`src/rtl/exmem_pkg.sv`:
```
// Shared pipeline constants for the EX/MEM boundary.
package exmem_pkg;

    localparam logic [1:0] WB_ALU = 2'b00;
    localparam logic [1:0] WB_MEM = 2'b01;
    localparam logic [1:0] WB_PC  = 2'b10;

    typedef enum logic {
        IDLE = 1'b0,
        DW2  = 1'b1
    } exmem_state_t;

endpackage

```
`src/rtl/exmem_if.sv`:
```
// EX -> MEM/WB bundle with the stall back-channel.
interface exmem_if;

    logic        iValid;
    logic        iFlush;
    logic        iMemWait;
    logic        iRWrite;
    logic        iDW;
    logic        iFloat;
    logic        iMWrite;
    logic [1:0]  iWBsrc;
    logic [31:0] iALURes;
    logic [31:0] iStoreLo;
    logic [31:0] iStoreHi;
    logic [4:0]  iDstReg;

    logic        oRWrite;
    logic        oFloat;
    logic        oMWrite;
    logic [1:0]  oWBsrc;
    logic [31:0] oAddr;
    logic [31:0] oData;
    logic [4:0]  oDstReg;
    logic        oBeat;
    logic        oStallUp;

    modport master (
        output iValid, iFlush, iMemWait, iRWrite, iDW, iFloat, iMWrite,
        output iWBsrc, iALURes, iStoreLo, iStoreHi, iDstReg,
        input  oRWrite, oFloat, oMWrite, oWBsrc, oAddr, oData, oDstReg,
        input  oBeat, oStallUp
    );

    modport slave (
        input  iValid, iFlush, iMemWait, iRWrite, iDW, iFloat, iMWrite,
        input  iWBsrc, iALURes, iStoreLo, iStoreHi, iDstReg,
        output oRWrite, oFloat, oMWrite, oWBsrc, oAddr, oData, oDstReg,
        output oBeat, oStallUp
    );

endinterface

```
`src/rtl/exmem.sv`:
```
// EX/MEM pipeline register; splits double-word memory ops into two beats.
module exmem
    import exmem_pkg::*;
(
    input  logic   clk,
    input  logic   rst,
    exmem_if.slave b
);

    exmem_state_t state;
    logic [31:0]  hi_word;
    logic         live;
    logic         dbl;

    assign live = b.iValid & ~b.iFlush;
    assign dbl  = live & b.iDW & (b.iMWrite | (b.iWBsrc == WB_MEM));

    assign b.oStallUp = (state == DW2) | b.iMemWait;

    always_ff @(posedge clk or posedge rst) begin
        if (rst) begin
            state     <= IDLE;
            hi_word   <= '0;
            b.oRWrite <= 1'b0;
            b.oFloat  <= 1'b0;
            b.oMWrite <= 1'b0;
            b.oWBsrc  <= '0;
            b.oAddr   <= '0;
            b.oData   <= '0;
            b.oDstReg <= '0;
            b.oBeat   <= 1'b0;
        end else if (!b.iMemWait) begin
            unique case (state)
                DW2: begin
                    // second beat reuses the first beat's controls
                    b.oAddr   <= b.oAddr + 32'd4;
                    b.oData   <= hi_word;
                    b.oDstReg <= b.oDstReg | 5'b00001;
                    b.oBeat   <= 1'b1;
                    state     <= IDLE;
                end
                IDLE: begin
                    b.oRWrite <= live & b.iRWrite;
                    b.oMWrite <= live & b.iMWrite;
                    b.oFloat  <= b.iFloat;
                    b.oWBsrc  <= b.iWBsrc;
                    b.oAddr   <= b.iALURes;
                    b.oData   <= b.iStoreLo;
                    b.oDstReg <= b.iDstReg;
                    b.oBeat   <= 1'b0;
                    if (dbl) begin
                        hi_word <= b.iStoreHi;
                        state   <= DW2;
                    end
                end
                default: state <= IDLE;
            endcase
        end
    end

endmodule

```
`src/flat_wrapper.sv`:
```
// flat-port wrapper written by rule: the top's interface ports become plain ports
module exmem_flat import exmem_pkg::*;
  (clk, rst, b_iValid, b_iFlush, b_iMemWait, b_iRWrite, b_iDW, b_iFloat, b_iMWrite, b_iWBsrc, b_iALURes, b_iStoreLo, b_iStoreHi, b_iDstReg, b_oRWrite, b_oFloat, b_oMWrite, b_oWBsrc, b_oAddr, b_oData, b_oDstReg, b_oBeat, b_oStallUp);
  exmem_if b_i ();
  input  logic clk;
  input  logic rst;
  input wire logic [$bits(b_i.iValid)-1:0] b_iValid;
  input wire logic [$bits(b_i.iFlush)-1:0] b_iFlush;
  input wire logic [$bits(b_i.iMemWait)-1:0] b_iMemWait;
  input wire logic [$bits(b_i.iRWrite)-1:0] b_iRWrite;
  input wire logic [$bits(b_i.iDW)-1:0] b_iDW;
  input wire logic [$bits(b_i.iFloat)-1:0] b_iFloat;
  input wire logic [$bits(b_i.iMWrite)-1:0] b_iMWrite;
  input wire logic [$bits(b_i.iWBsrc)-1:0] b_iWBsrc;
  input wire logic [$bits(b_i.iALURes)-1:0] b_iALURes;
  input wire logic [$bits(b_i.iStoreLo)-1:0] b_iStoreLo;
  input wire logic [$bits(b_i.iStoreHi)-1:0] b_iStoreHi;
  input wire logic [$bits(b_i.iDstReg)-1:0] b_iDstReg;
  output wire logic [$bits(b_i.oRWrite)-1:0] b_oRWrite;
  output wire logic [$bits(b_i.oFloat)-1:0] b_oFloat;
  output wire logic [$bits(b_i.oMWrite)-1:0] b_oMWrite;
  output wire logic [$bits(b_i.oWBsrc)-1:0] b_oWBsrc;
  output wire logic [$bits(b_i.oAddr)-1:0] b_oAddr;
  output wire logic [$bits(b_i.oData)-1:0] b_oData;
  output wire logic [$bits(b_i.oDstReg)-1:0] b_oDstReg;
  output wire logic [$bits(b_i.oBeat)-1:0] b_oBeat;
  output wire logic [$bits(b_i.oStallUp)-1:0] b_oStallUp;
  assign b_i.iValid = b_iValid;
  assign b_i.iFlush = b_iFlush;
  assign b_i.iMemWait = b_iMemWait;
  assign b_i.iRWrite = b_iRWrite;
  assign b_i.iDW = b_iDW;
  assign b_i.iFloat = b_iFloat;
  assign b_i.iMWrite = b_iMWrite;
  assign b_i.iWBsrc = b_iWBsrc;
  assign b_i.iALURes = b_iALURes;
  assign b_i.iStoreLo = b_iStoreLo;
  assign b_i.iStoreHi = b_iStoreHi;
  assign b_i.iDstReg = b_iDstReg;
  assign b_oRWrite = b_i.oRWrite;
  assign b_oFloat = b_i.oFloat;
  assign b_oMWrite = b_i.oMWrite;
  assign b_oWBsrc = b_i.oWBsrc;
  assign b_oAddr = b_i.oAddr;
  assign b_oData = b_i.oData;
  assign b_oDstReg = b_i.oDstReg;
  assign b_oBeat = b_i.oBeat;
  assign b_oStallUp = b_i.oStallUp;
  exmem u_core (.clk(clk), .rst(rst), .b(b_i));
endmodule
```
`config.mk`:
```
export PLATFORM = asap7
export DESIGN_NAME = exmem_flat
export DESIGN_NICKNAME = d
export VERILOG_FILES = /design/src/rtl/exmem_pkg.sv /design/src/rtl/exmem_if.sv /design/src/rtl/exmem.sv /design/src/flat_wrapper.sv
export SDC_FILE = /design/constraint.sdc
export NUM_CORES = 1
export LEC_CHECK = 0
export BUFFER_PORTS_ARGS = -buffer_cell BUFx2_ASAP7_75t_R
export CORE_ASPECT_RATIO = 1.1
export CORE_MARGIN = 1.5
export CORE_UTILIZATION = 43
export CORNER = TC
export CTS_CLUSTER_SIZE = 40
export DETAILED_ROUTE_END_ITERATION = 10
export HOLD_SLACK_MARGIN = 2.0
export PLACE_DENSITY = 0.69
export SYNTH_ARGS = -nofsm -noshare
export SYNTH_HDL_FRONTEND = slang
export SYNTH_SLANG_ARGS = --single-unit
```
`constraint.sdc`:
```
# times in ps, capacitances in fF
create_clock -name clk -period 566 [get_ports clk]
set_clock_uncertainty 15 [all_clocks]
set_input_delay 56.6 -clock clk [delete_from_list [all_inputs] [get_ports clk]]
set_output_delay 56.6 -clock clk [all_outputs]
set_load 3 [all_outputs]
```
# == Word-level counts from Yosys, hierarchy flattened ==
# Cells that the tools add are included.
# word_totals
register_bits,108
elab_cells,31
out_inout_bits,76
# op_classes
mux,6
n_addsub,1
reduce_logical,2
n_eq_ne,1
bitwise_logic,10
# op_table
operator,n
$pmux 32 s2,2
$add 32x3->32 const B,1
$pmux 5 s2,1
$and 1x1->1,5
$pmux 1 s2,2
$not 1->1,3
$reduce_and 3->1,1
$eq 2x1->1 const B,1
$or 1x1->1,2
$reduce_and 2->1,1
$mux 1,1

# == Longest topological paths before layout ==
# Gate-level depths: netlist of the first run.
# logic_depth
word_depth,6
depth_mapped,7
mapped_depth_nobuf,6

# == Worst setup path after synthesis of the first run ==
# No wires, ideal clock.
# synth_timing
kind,flip-flop to flip-flop
startpoint,register u_core.b.oAddr[5] (netlist name)
endpoint,register u_core.b.oAddr[28] (netlist name)
period_less_slack_ps,353.4
path_buffers,2
path_slack_ps,212.6
path_stages_with_launch,8
required_time_ps,542.5
arrival_ps,329.9
path_cell_list,DFFASRHQNx1 OR5x1 BUFx2 OR4x1 OR2x2 BUFx2 OR4x1 OA211x2
# synth_via
elab_chain_len,2
# synth_lines
element,line,rtl
$add 32x3->32,exmem.sv:36,b.oAddr <= b.oAddr + 32'd4;
$pmux 32 s2,exmem.sv:33,unique case (state)
# No other way between the ends.
# A chain may end at the register's enable or synchronous reset.

# == Worst setup path after layout of the first run ==
# layout_timing
startpoint,register u_core.state
endpoint,output port b_oStallUp
# layout_via
elab_chain_len,1
# layout_lines
element,line,rtl
start: declaration,exmem.sv:10,exmem_state_t state;
start signal: assignment,exmem.sv:22,state <= IDLE;
start signal: assignment,exmem.sv:40,state <= IDLE;
start signal: assignment,exmem.sv:53,state <= DW2;
$or 1x1->1,exmem.sv:18,assign b.oStallUp = (state == DW2) | b.iMemWait;
end: declaration,flat_wrapper.sv:27,output wire logic [$bits(b_i.oStallUp)-1:0] b_oStallUp;
# No other way between the ends.

==> qor.yml, run 1 <==
grt_usage_pct: 8.62
post_synth_and_or_nand_nor_area_fraction_pct: 17.0
htreeDepth: 3
first_global_vias: 6375
setup.worst_path.start_class: "register"
ys_seq_area_share_pct: 49.5
synth_comb_area_leader: "compound AO/OA/AOI/OAI gates"
die-width_um: 16.2
antennaDiodeCount: 0
slew-limit-headroom_pct: 34.8
synth_compound_gate_area_share_pct: 25.2
period_minus_slack_ps: 420
fin_util_pct: 57.8
die_y_um: 17.5
rows: 53
boundaryPins: 188
max_cap_violations: 0
floorplan.core_area_um2: 189
synth.avg_cell_area_um2: 0.145
timing_worst_setup_path_type: "reg2out"
worst-endpoint-arrival_ps: 348
grt_max_degree: 65
synth.yosys.warnings: 1
drt-vias-per-instance: 6.50
combinational_cell_fraction_of_total_power_pct: 29.1
worst_slew_pin_slew_ps: 209
critPathCaptureType: "primary output"
grt_first_pass_wirelength_um: 3200
finalPower_uw: 558
dp_hpwl_um: 1490
synth-adder-area-share_pct: 0
yosysUniqueCellTypes: 31
area_delta_synth_final_pct: 31.7
postSynth.topFlopCell: "DFFASRHQNx1"
drt-wirelength-per-cell_um: 2.02
switching_share_pct: 34.0
cell_internal_pwr_uw: 368
synth.most_common_cell: "DFFASRHQNx1"
clk_latency_ps: 69
placement.io_buffers: 187
nets: 1020
place_inst: 937
synth_top_cells_by_count: "DFFASRHQNx1 (108), INVx1 (85), NAND2x1 (73)"
vdd_ir_drop_max_mv: 1.54
routed-via-count: 6628
pwr-share-clk_pct: 23.9
drv_slew: 0
cellPowerDensity_nw_per_um2: 5120
finish.cell_count_without_fillers: 1019
synth-async-reset-ratio_pct: 100
achievable-frequency_mhz: 2380
drt_first_pass_iters: 4
drt_wl_total_um: 2060
worst-endpoint-required_ps: 494
clk_pin_slew_worst_setup_hold_paths_ps: 33
yosysTopAreaCell: "DFFASRHQNx1"
initialDrtViolationCount: 195
post-synth-top-area-fraction_pct: 49.5
globalRouteOverflowTotal: 0
cts.root.buffer_cell: "BUFx4"
die_area_um2: 285
detail_route.drc_violations: 0
finalWeightedCongestion: 0.580
static-leakage-power_uw: 0.0707
power.sequential.fraction_pct: 47.0
post_synth_instance_area_um2: 82.7
starting_density_pct: 43.9
status: "complete, no violations"
hold_class: "in2async"
cts_resized: 0
n_fill_cell: 987
antenna_left: 0
final.period_utilization_pct: 74.2
ys_seq_elements: 108
cts.sink_count: 108
tritoncts: "done"
clk_path_buf_depth: 2
number_of_failing_setup_endpoints_in_the_final_timing_report: 0
p_switching_uw: 190
timing.critical_path.fanout_max: 29
synth_area_leaders: "DFFASRHQNx1 (49%), NAND2x1 (7.7%), OA211x2 (6.3%)"
synthesis.instances: 571
rsz_0062_raised_after_global_routing: "false"
tns_ps: 0
finalHoldViolations: 0
cts_inserted_buffers: 9
synthXorXnorAreaFrac_pct: 0
final_layout_size_suffix_gt1_share_pct: 42.6
## routing by layer
metal	GRT usage, %	part of all wire (%)	wire [um]	vias to the layer above
M3	16.9	47	966	424
M1	-	-	-	2507
M2	18.7	36	749	3592
M7	0	0	0	-
M4	3.09	11	218	105
M5	3.76	6.0	123	0
M6	0	0	0	0
## power groups by stage
stage / Sequential (uW) / Combinational, uW / Clock, uW
after floorplan: 265 / 114 / 0
after global placement: 268 / 154 / 0
after detailed placement: 269 / 155 / 0
after CTS: 262 / 162 / 136
after global routing: 264 / 171 / 142
final: 262 / 162 / 133
## cell type report
type | instances | area, um2 | share of cell area, %
tie cells | 108 | 4.72 | 4.33
flip-flops and latches | 108 | 40.9 | 37.6
clock inverters | 4 | 0.860 | 0.789
repair buffers | 260 | 19.2 | 17.6
multi-input cells | 336 | 34.9 | 32.1
inverters | 85 | 3.78 | 3.46
well taps | 106 | 3.09 | 2.84
clock buffers | 12 | 1.47 | 1.35
## worst max-delay path, stage by stage (launching register included)
cell and delay [ps]:
DFFASRHQNx1 66, BUFx3 46, AND2x2 45, INVx1 74, BUFx2 48
## stage by stage
stage	setup WS [ps]	hold slack, ps	area [um2]
floorplan	206	40.1	87.4
global placement	173	41.8	102
detailed placement	168	42.0	102
CTS	138	2.51	108
global route	127	2.01	109
finish	146	1.87	109
## cell usage in the layout, fill, tap and decap left out, types with 3 or more instances in the layout
cell	n
NAND2x1	73
NOR2x1	8
TIEHIx1	108
AOI21x1	35
OR4x1	12
OAI21x1	7
INVx1	82
OR2x2	6
OA211x2	45
DFFASRHQNx1	108
OR3x1	25
OR5x1	8
BUFx3	5
BUFx2	253
AO22x1	4
BUFx4	9
AND2x2	5
OAI22x1	3
AOI22x1	5
OA22x2	9
AO21x1	24
AND3x1	11
OA21x2	44
## state kept, by name, summed over array words and instances (netlist names)
name              flops
u_core.b.oAddr       32
u_core.b.oBeat        1
u_core.b.oData       32
u_core.b.oDstReg      5
u_core.b.oFloat       1
u_core.b.oMWrite      1
u_core.b.oRWrite      1
u_core.b.oWBsrc       2
u_core.hi_word       32
u_core.state          1
## worst paths after layout
check,startpoint,end,slack [ps],cells after the start
min in group clk,b_iStoreLo[20],u_core.b.oData[20],6,4
hold reg to reg,u_core.b.oData[26],u_core.b.oData[26],40,1
setup reg to reg,u_core.b.oAddr[5],u_core.b.oAddr[22],165,5
max in group asynchronous,rst,u_core.b.oData[12],404,3
hold / removal,rst,u_core.b.oAddr[1],2,2
setup / recovery,u_core.state,b_oStallUp,146,4
## logic make-up after synthesis
kind of cell	Yosys count
other	1
DFF	108
buffers and inverters	126
AOI/OAI and AO/OA	183
and+or+nand+nor	153
## what timing repair did
| item | in CTS | in global routing |
|---|---|---|
| hold buffers | 52 | 14 |
| setup buffers | 0 | 0 |
| endpoints found under the hold margin | 52 | 14 |
(Power assumes the default switching activity.)
==> inputs of run 2 (changes only) <==
==> constraint.sdc (replaced) <==
# times in ps, capacitances in fF
create_clock -name clk -period 410 [get_ports clk]
set_clock_uncertainty 15 [all_clocks]
set_input_delay 41 -clock clk [delete_from_list [all_inputs] [get_ports clk]]
set_output_delay 41 -clock clk [all_outputs]
set_load 3 [all_outputs]
==> qor.yml, run 2 (synthesis results as in run 1) <==
status: "complete, no violations"
starting_density_pct: 43.9
cellPowerDensity_nw_per_um2: 6730
ff2ff_setup_slack_ps: 45
first_global_vias: 7097
timing.rr.end: "u_core.b.oAddr[29]"
max_cap_violations: 0
preCtsSetupSlack_ps: 52.0
static-leakage-power_uw: 0.0774
finalWeightedCongestion: 0.557
worst_slew_pin_slew_ps: 176
setup_slack_ps: 34.0
grt_usage_pct: 9.21
clk_pin_slew_worst_setup_hold_paths_ps: 30
n_fill_cell: 967
min_to: "u_core.b.oAddr[1]"
die_y_um: 17.5
detail_route.drc_violations: 0
largestRegisters: "u_core.b.oAddr (32), u_core.b.oData (32), u_core.hi_word (32)"
die_area_um2: 285
timing.hold.worst.start: "b_iALURes[1]"
vdd_ir_drop_max_mv: 1.90
clk_latency_ps: 67
layout_commonest_cell: "BUFx2"
setup.worst_path.start_class: "register"
die-width_um: 16.2
wire_length_on_m2_um: 778
dp_hpwl_um: 1520
depth_of_the_worst_register_to_register_path: 6
floorplan.core_area_um2: 189
pwr-share-clk_pct: 22.2
postCtsSetupRepairBufs: 0
cts_inserted_buffers: 9
p_switching_uw: 259
worst-endpoint-arrival_ps: 320
drt-vias-per-instance: 6.45
globalRouteOverflowTotal: 0
tritoncts: "done"
boundaryPins: 188
power.sequential.fraction_pct: 46.7
drt_wl_total_um: 2190
ctsHoldBuffers: 150
routed.top_layer: "M5"
area_delta_synth_final_pct: 39.4
drt-wirelength-per-cell_um: 1.97
cts_resized: 0
m3RoutedLength_um: 1070
commonest_cells_after_routing_fill_and_taps_aside: "BUFx2 (344), DFFASRHQNx1 (108), TIEHIx1 (108), INVx1 (82), NAND2x1 (73)"
period_minus_slack_ps: 376
switching_share_pct: 33.4
grt_first_pass_wirelength_um: 3460
combinational_cell_fraction_of_total_power_pct: 31.1
initialDrtViolationCount: 218
drv_slew: 0
placement.io_buffers: 187
number_of_failing_setup_endpoints_in_the_final_timing_report: 0
timing.hold.worst_path_depth: 4
final.period_utilization_pct: 91.7
r2r_start: "u_core.b.oAddr[5]"
grt_max_degree: 65
routed-via-count: 7171
antennaDiodeCount: 0
timing_worst_setup_path_type: "reg2out"
routed-wl-m4_um: 227
worst-endpoint-required_ps: 354
finalHoldViolations: 0
tns_ps: 0
rows: 53
nets: 1113
cell_internal_pwr_uw: 517
timing.critical_path.fanout_max: 18
finalPower_uw: 776
slew-limit-headroom_pct: 44.9
cts.root.buffer_cell: "BUFx4"
hold_class: "in2reg"
drt_first_pass_iters: 4
achievable-frequency_mhz: 2660
clk_path_buf_depth: 2
cts.sink_count: 108
final_layout_size_suffix_gt1_share_pct: 47.9
htreeDepth: 3
rsz_0062_raised_after_global_routing: "false"
critPathCaptureType: "primary output"
antenna_left: 0
-- run 2: changes by cell type in the layout (fill, tap and decap cells not counted) --
cell	delta
BUFx10	+2
BUFx2	+91
BUFx3	+4
BUFx8	-2
CKINVDCx5p33	-2
INVx4	+1
INVx6	-1
-- run 2: worst max path at each step --
stage,start,end,slack [ps],cells past startpoint
detailed placement,u_core.b.oAddr[5],u_core.b.oAddr[29],52,6
finish,u_core.state,b_oStallUp,34,4
CTS,u_core.state,b_oStallUp,29,4
global placement,u_core.b.oAddr[5],u_core.b.oAddr[29],58,6
floorplan,u_core.b.oAddr[5],u_core.b.oAddr[28],57,7
global route,u_core.state,b_oStallUp,17,4
-- run 2: layout make-up --
cell class | instances | area, um2 | area share (%)
clock buffer | 14 | 1.55 | 1.34
clock inverter | 2 | 0.190 | 0.164
multi-input combinational | 336 | 34.9 | 30.3
timing repair buffer | 353 | 26.1 | 22.7
sequential | 108 | 40.9 | 35.5
tap | 106 | 3.09 | 2.68
tie | 108 | 4.72 | 4.10
inverter | 85 | 3.78 | 3.27
-- run 2: power groups by stage --
stage	combinational (uW)	sequential [uW]	clock (uW)
2_1_floorplan	157	366	0
3_3_place_gp	215	369	0
3_5_place_dp	216	370	0
4_1_cts	241	362	175
5_1_grt	254	365	183
6_report	242	362	172
-- run 2: critical path, cell delays in order (launching register included) --
cell and delay, ps:
DFFASRHQNx1 80, AND2x2 40, INVx1 45, BUFx3 51, BUFx2 34
-- run 2: layer usage --
| metal | GRT usage [%] | up-vias |
|---|---|---|
| M7 | 0 | - |
| M6 | 0 | 0 |
| M5 | 3.30 | 0 |
| M4 | 2.91 | 100 |
| M3 | 19.0 | 482 |
| M2 | 19.8 | 3896 |
| M1 | - | 2693 |
-- run 2: through the flow --
step	hold WS, ps	util [%]	cells	cell area [um2]
CTS	2.15	61.0	1108	115
global route	3.11	61.2	1112	115
global placement	41.7	54.3	942	102
detailed placement	41.8	54.3	942	102
finish	6.41	61.2	1112	115
floorplan	32.7	-	678	87.4
==> inputs of run 3 (changes only) <==
--- a/config.mk
+++ b/config.mk
@@ -5,15 +5,15 @@
 export SDC_FILE = /design/constraint.sdc
 export NUM_CORES = 1
 export LEC_CHECK = 0
-export BUFFER_PORTS_ARGS = -buffer_cell BUFx2_ASAP7_75t_R
+export BUFFER_PORTS_ARGS = -buffer_cell BUFx4_ASAP7_75t_R
 export CORE_ASPECT_RATIO = 1.1
 export CORE_MARGIN = 1.5
-export CORE_UTILIZATION = 43
+export CORE_UTILIZATION = 53
 export CORNER = TC
 export CTS_CLUSTER_SIZE = 40
 export DETAILED_ROUTE_END_ITERATION = 10
 export HOLD_SLACK_MARGIN = 2.0
-export PLACE_DENSITY = 0.69
+export PLACE_DENSITY = 0.82
 export SYNTH_ARGS = -nofsm -noshare
 export SYNTH_HDL_FRONTEND = slang
 export SYNTH_SLANG_ARGS = --single-unit
==> qor.yml, run 3 (synthesis results as in run 1) <==
grt_max_degree: 65
antenna_left: 0
htreeDepth: 3
tritoncts: "done"
worst_slew_pin_slew_ps: 184
worst-endpoint-required_ps: 461
cts.root.buffer_cell: "BUFx4"
finalPower_uw: 809
nets: 1103
fin_util_pct: 78.0
drv_slew: 0
timing_worst_setup_path_type: "reg2reg"
placement.io_buffers: 187
worst-endpoint-arrival_ps: 421
final.period_utilization_pct: 90.3
finalHoldViolations: 0
preCtsSetupSlack_ps: 47.4
largestRegisters: "u_core.b.oAddr (32), u_core.b.oData (32), u_core.hi_word (32)"
fin_hold_ws_ps: 1.99
area_delta_synth_final_pct: 45.3
grt_usage_pct: 11.2
die-width_um: 14.9
globalRouteOverflowTotal: 0
cts.sink_count: 108
rsz_0062_raised_after_global_routing: "false"
drt-wirelength-per-cell_um: 2.05
max_cap_violations: 0
drt_first_pass_iters: 3
timing.critical_path.fanout_max: 9
rows: 48
ff2ff_setup_slack_ps: 40
floorplan.core_area_um2: 154
first_global_vias: 6913
number_of_failing_setup_endpoints_in_the_final_timing_report: 0
commonest_cells_after_routing_fill_and_taps_aside: "BUFx4 (196), BUFx2 (144), DFFASRHQNx1 (108), TIEHIx1 (108), INVx1 (82)"
finalWeightedCongestion: 0.551
critPathCaptureType: "register"
vdd_ir_drop_max_mv: 2.35
starting_density_pct: 53.7
r2r_start: "u_core.b.oAddr[10]"
achievable-frequency_mhz: 2700
clk_path_buf_depth: 2
hold_class: "in2async"
die_area_um2: 240
tns_ps: 0
clk_latency_ps: 69
cts_inserted_buffers: 9
boundaryPins: 188
period_minus_slack_ps: 370
depth_of_the_worst_register_to_register_path: 5
grt_first_pass_wirelength_um: 3510
routed-via-count: 7260
slew-limit-headroom_pct: 42.6
drt_wl_total_um: 2240
static-leakage-power_uw: 0.0864
timing.rr.end: "u_core.b.oAddr[22]"
status: "complete, no violations"
postCtsSetupRepairBufs: 0
setup_slack_ps: 39.7
layout_commonest_cell: "BUFx4"
detail_route.drc_violations: 0
cellPowerDensity_nw_per_um2: 6730
initialDrtViolationCount: 195
clk_pin_slew_worst_setup_hold_paths_ps: 33
die_y_um: 16.1
setup.worst_path.start_class: "register"
drt-vias-per-instance: 6.65
final_layout_size_suffix_gt1_share_pct: 47.4
dp_hpwl_um: 1530
cts_resized: 0
antennaDiodeCount: 0
==> run 3: cell count changes in the layout (fill, tap and decap cells not counted), sizes merged <==
cell	change
BUF	-13
CKINVDC	+2
INV	+1
==> run 3: per-stage QoR <==
stage               instance area, um2  std cells
floorplan                         87.4        678
CTS                                120       1086
detailed placement                 107        932
finish                             120       1092
global route                       120       1092
global placement                   107        932
==> run 3: area by class of cell <==
cell class / instances / area (um2)
sequential: 108 / 40.9
multi-input combinational: 336 / 34.9
fill: 679 / 33.8
timing repair buffer: 343 / 30.7
tie: 108 / 4.72
inverter: 85 / 3.78
tap: 96 / 2.80
clock buffer: 11 / 1.33
clock inverter: 5 / 0.904
==> run 3: critical path, cell delays in order, from the launching register on <==
cell         delay, ps
DFFASRHQNx1         78
OR4x1               55
OR5x1               76
OR5x1               66
OR4x1               41
OA211x2             35
==> run 3: layer usage <==
layer  share of wire (%)  routed length (um)  GRT usage, %
M4                    11                 252          4.09
M6                     0                   0             0
M3                    51                1150          23.3
M5                   5.0                 111          4.11
M2                    33                 731          23.0
M7                     0                   0             0
==> run 3: how the worst max path moves through the flow <==
| stage | start | endpoint | slack (ps) | cells past startpoint |
|---|---|---|---|---|
| 2_1_floorplan | u_core.b.oAddr[5] | u_core.b.oAddr[28] | 57 | 7 |
| 3_3_place_gp | u_core.b.oAddr[10] | u_core.b.oAddr[22] | 51 | 5 |
| 3_5_place_dp | u_core.b.oAddr[10] | u_core.b.oAddr[22] | 47 | 5 |
| 4_1_cts | u_core.b.oAddr[10] | u_core.b.oAddr[22] | 43 | 5 |
| 5_1_grt | b_iMemWait | b_oStallUp | 33 | 7 |
| 6_report | u_core.b.oAddr[10] | u_core.b.oAddr[22] | 40 | 5 |
==> run 3: power by group <==
part           internal (uW)  total (uW)  switching (uW)
registers                325         363            38.3
logic                    147         268             121
clock network           67.6         177             110
==> run 3: what timing repair did <==
| item | CTS | global route |
|---|---|---|
| endpoints found under the hold margin | 143 | 6 |
| endpoints found under the setup margin | 0 | 0 |
| hold buffers | 138 | 6 |
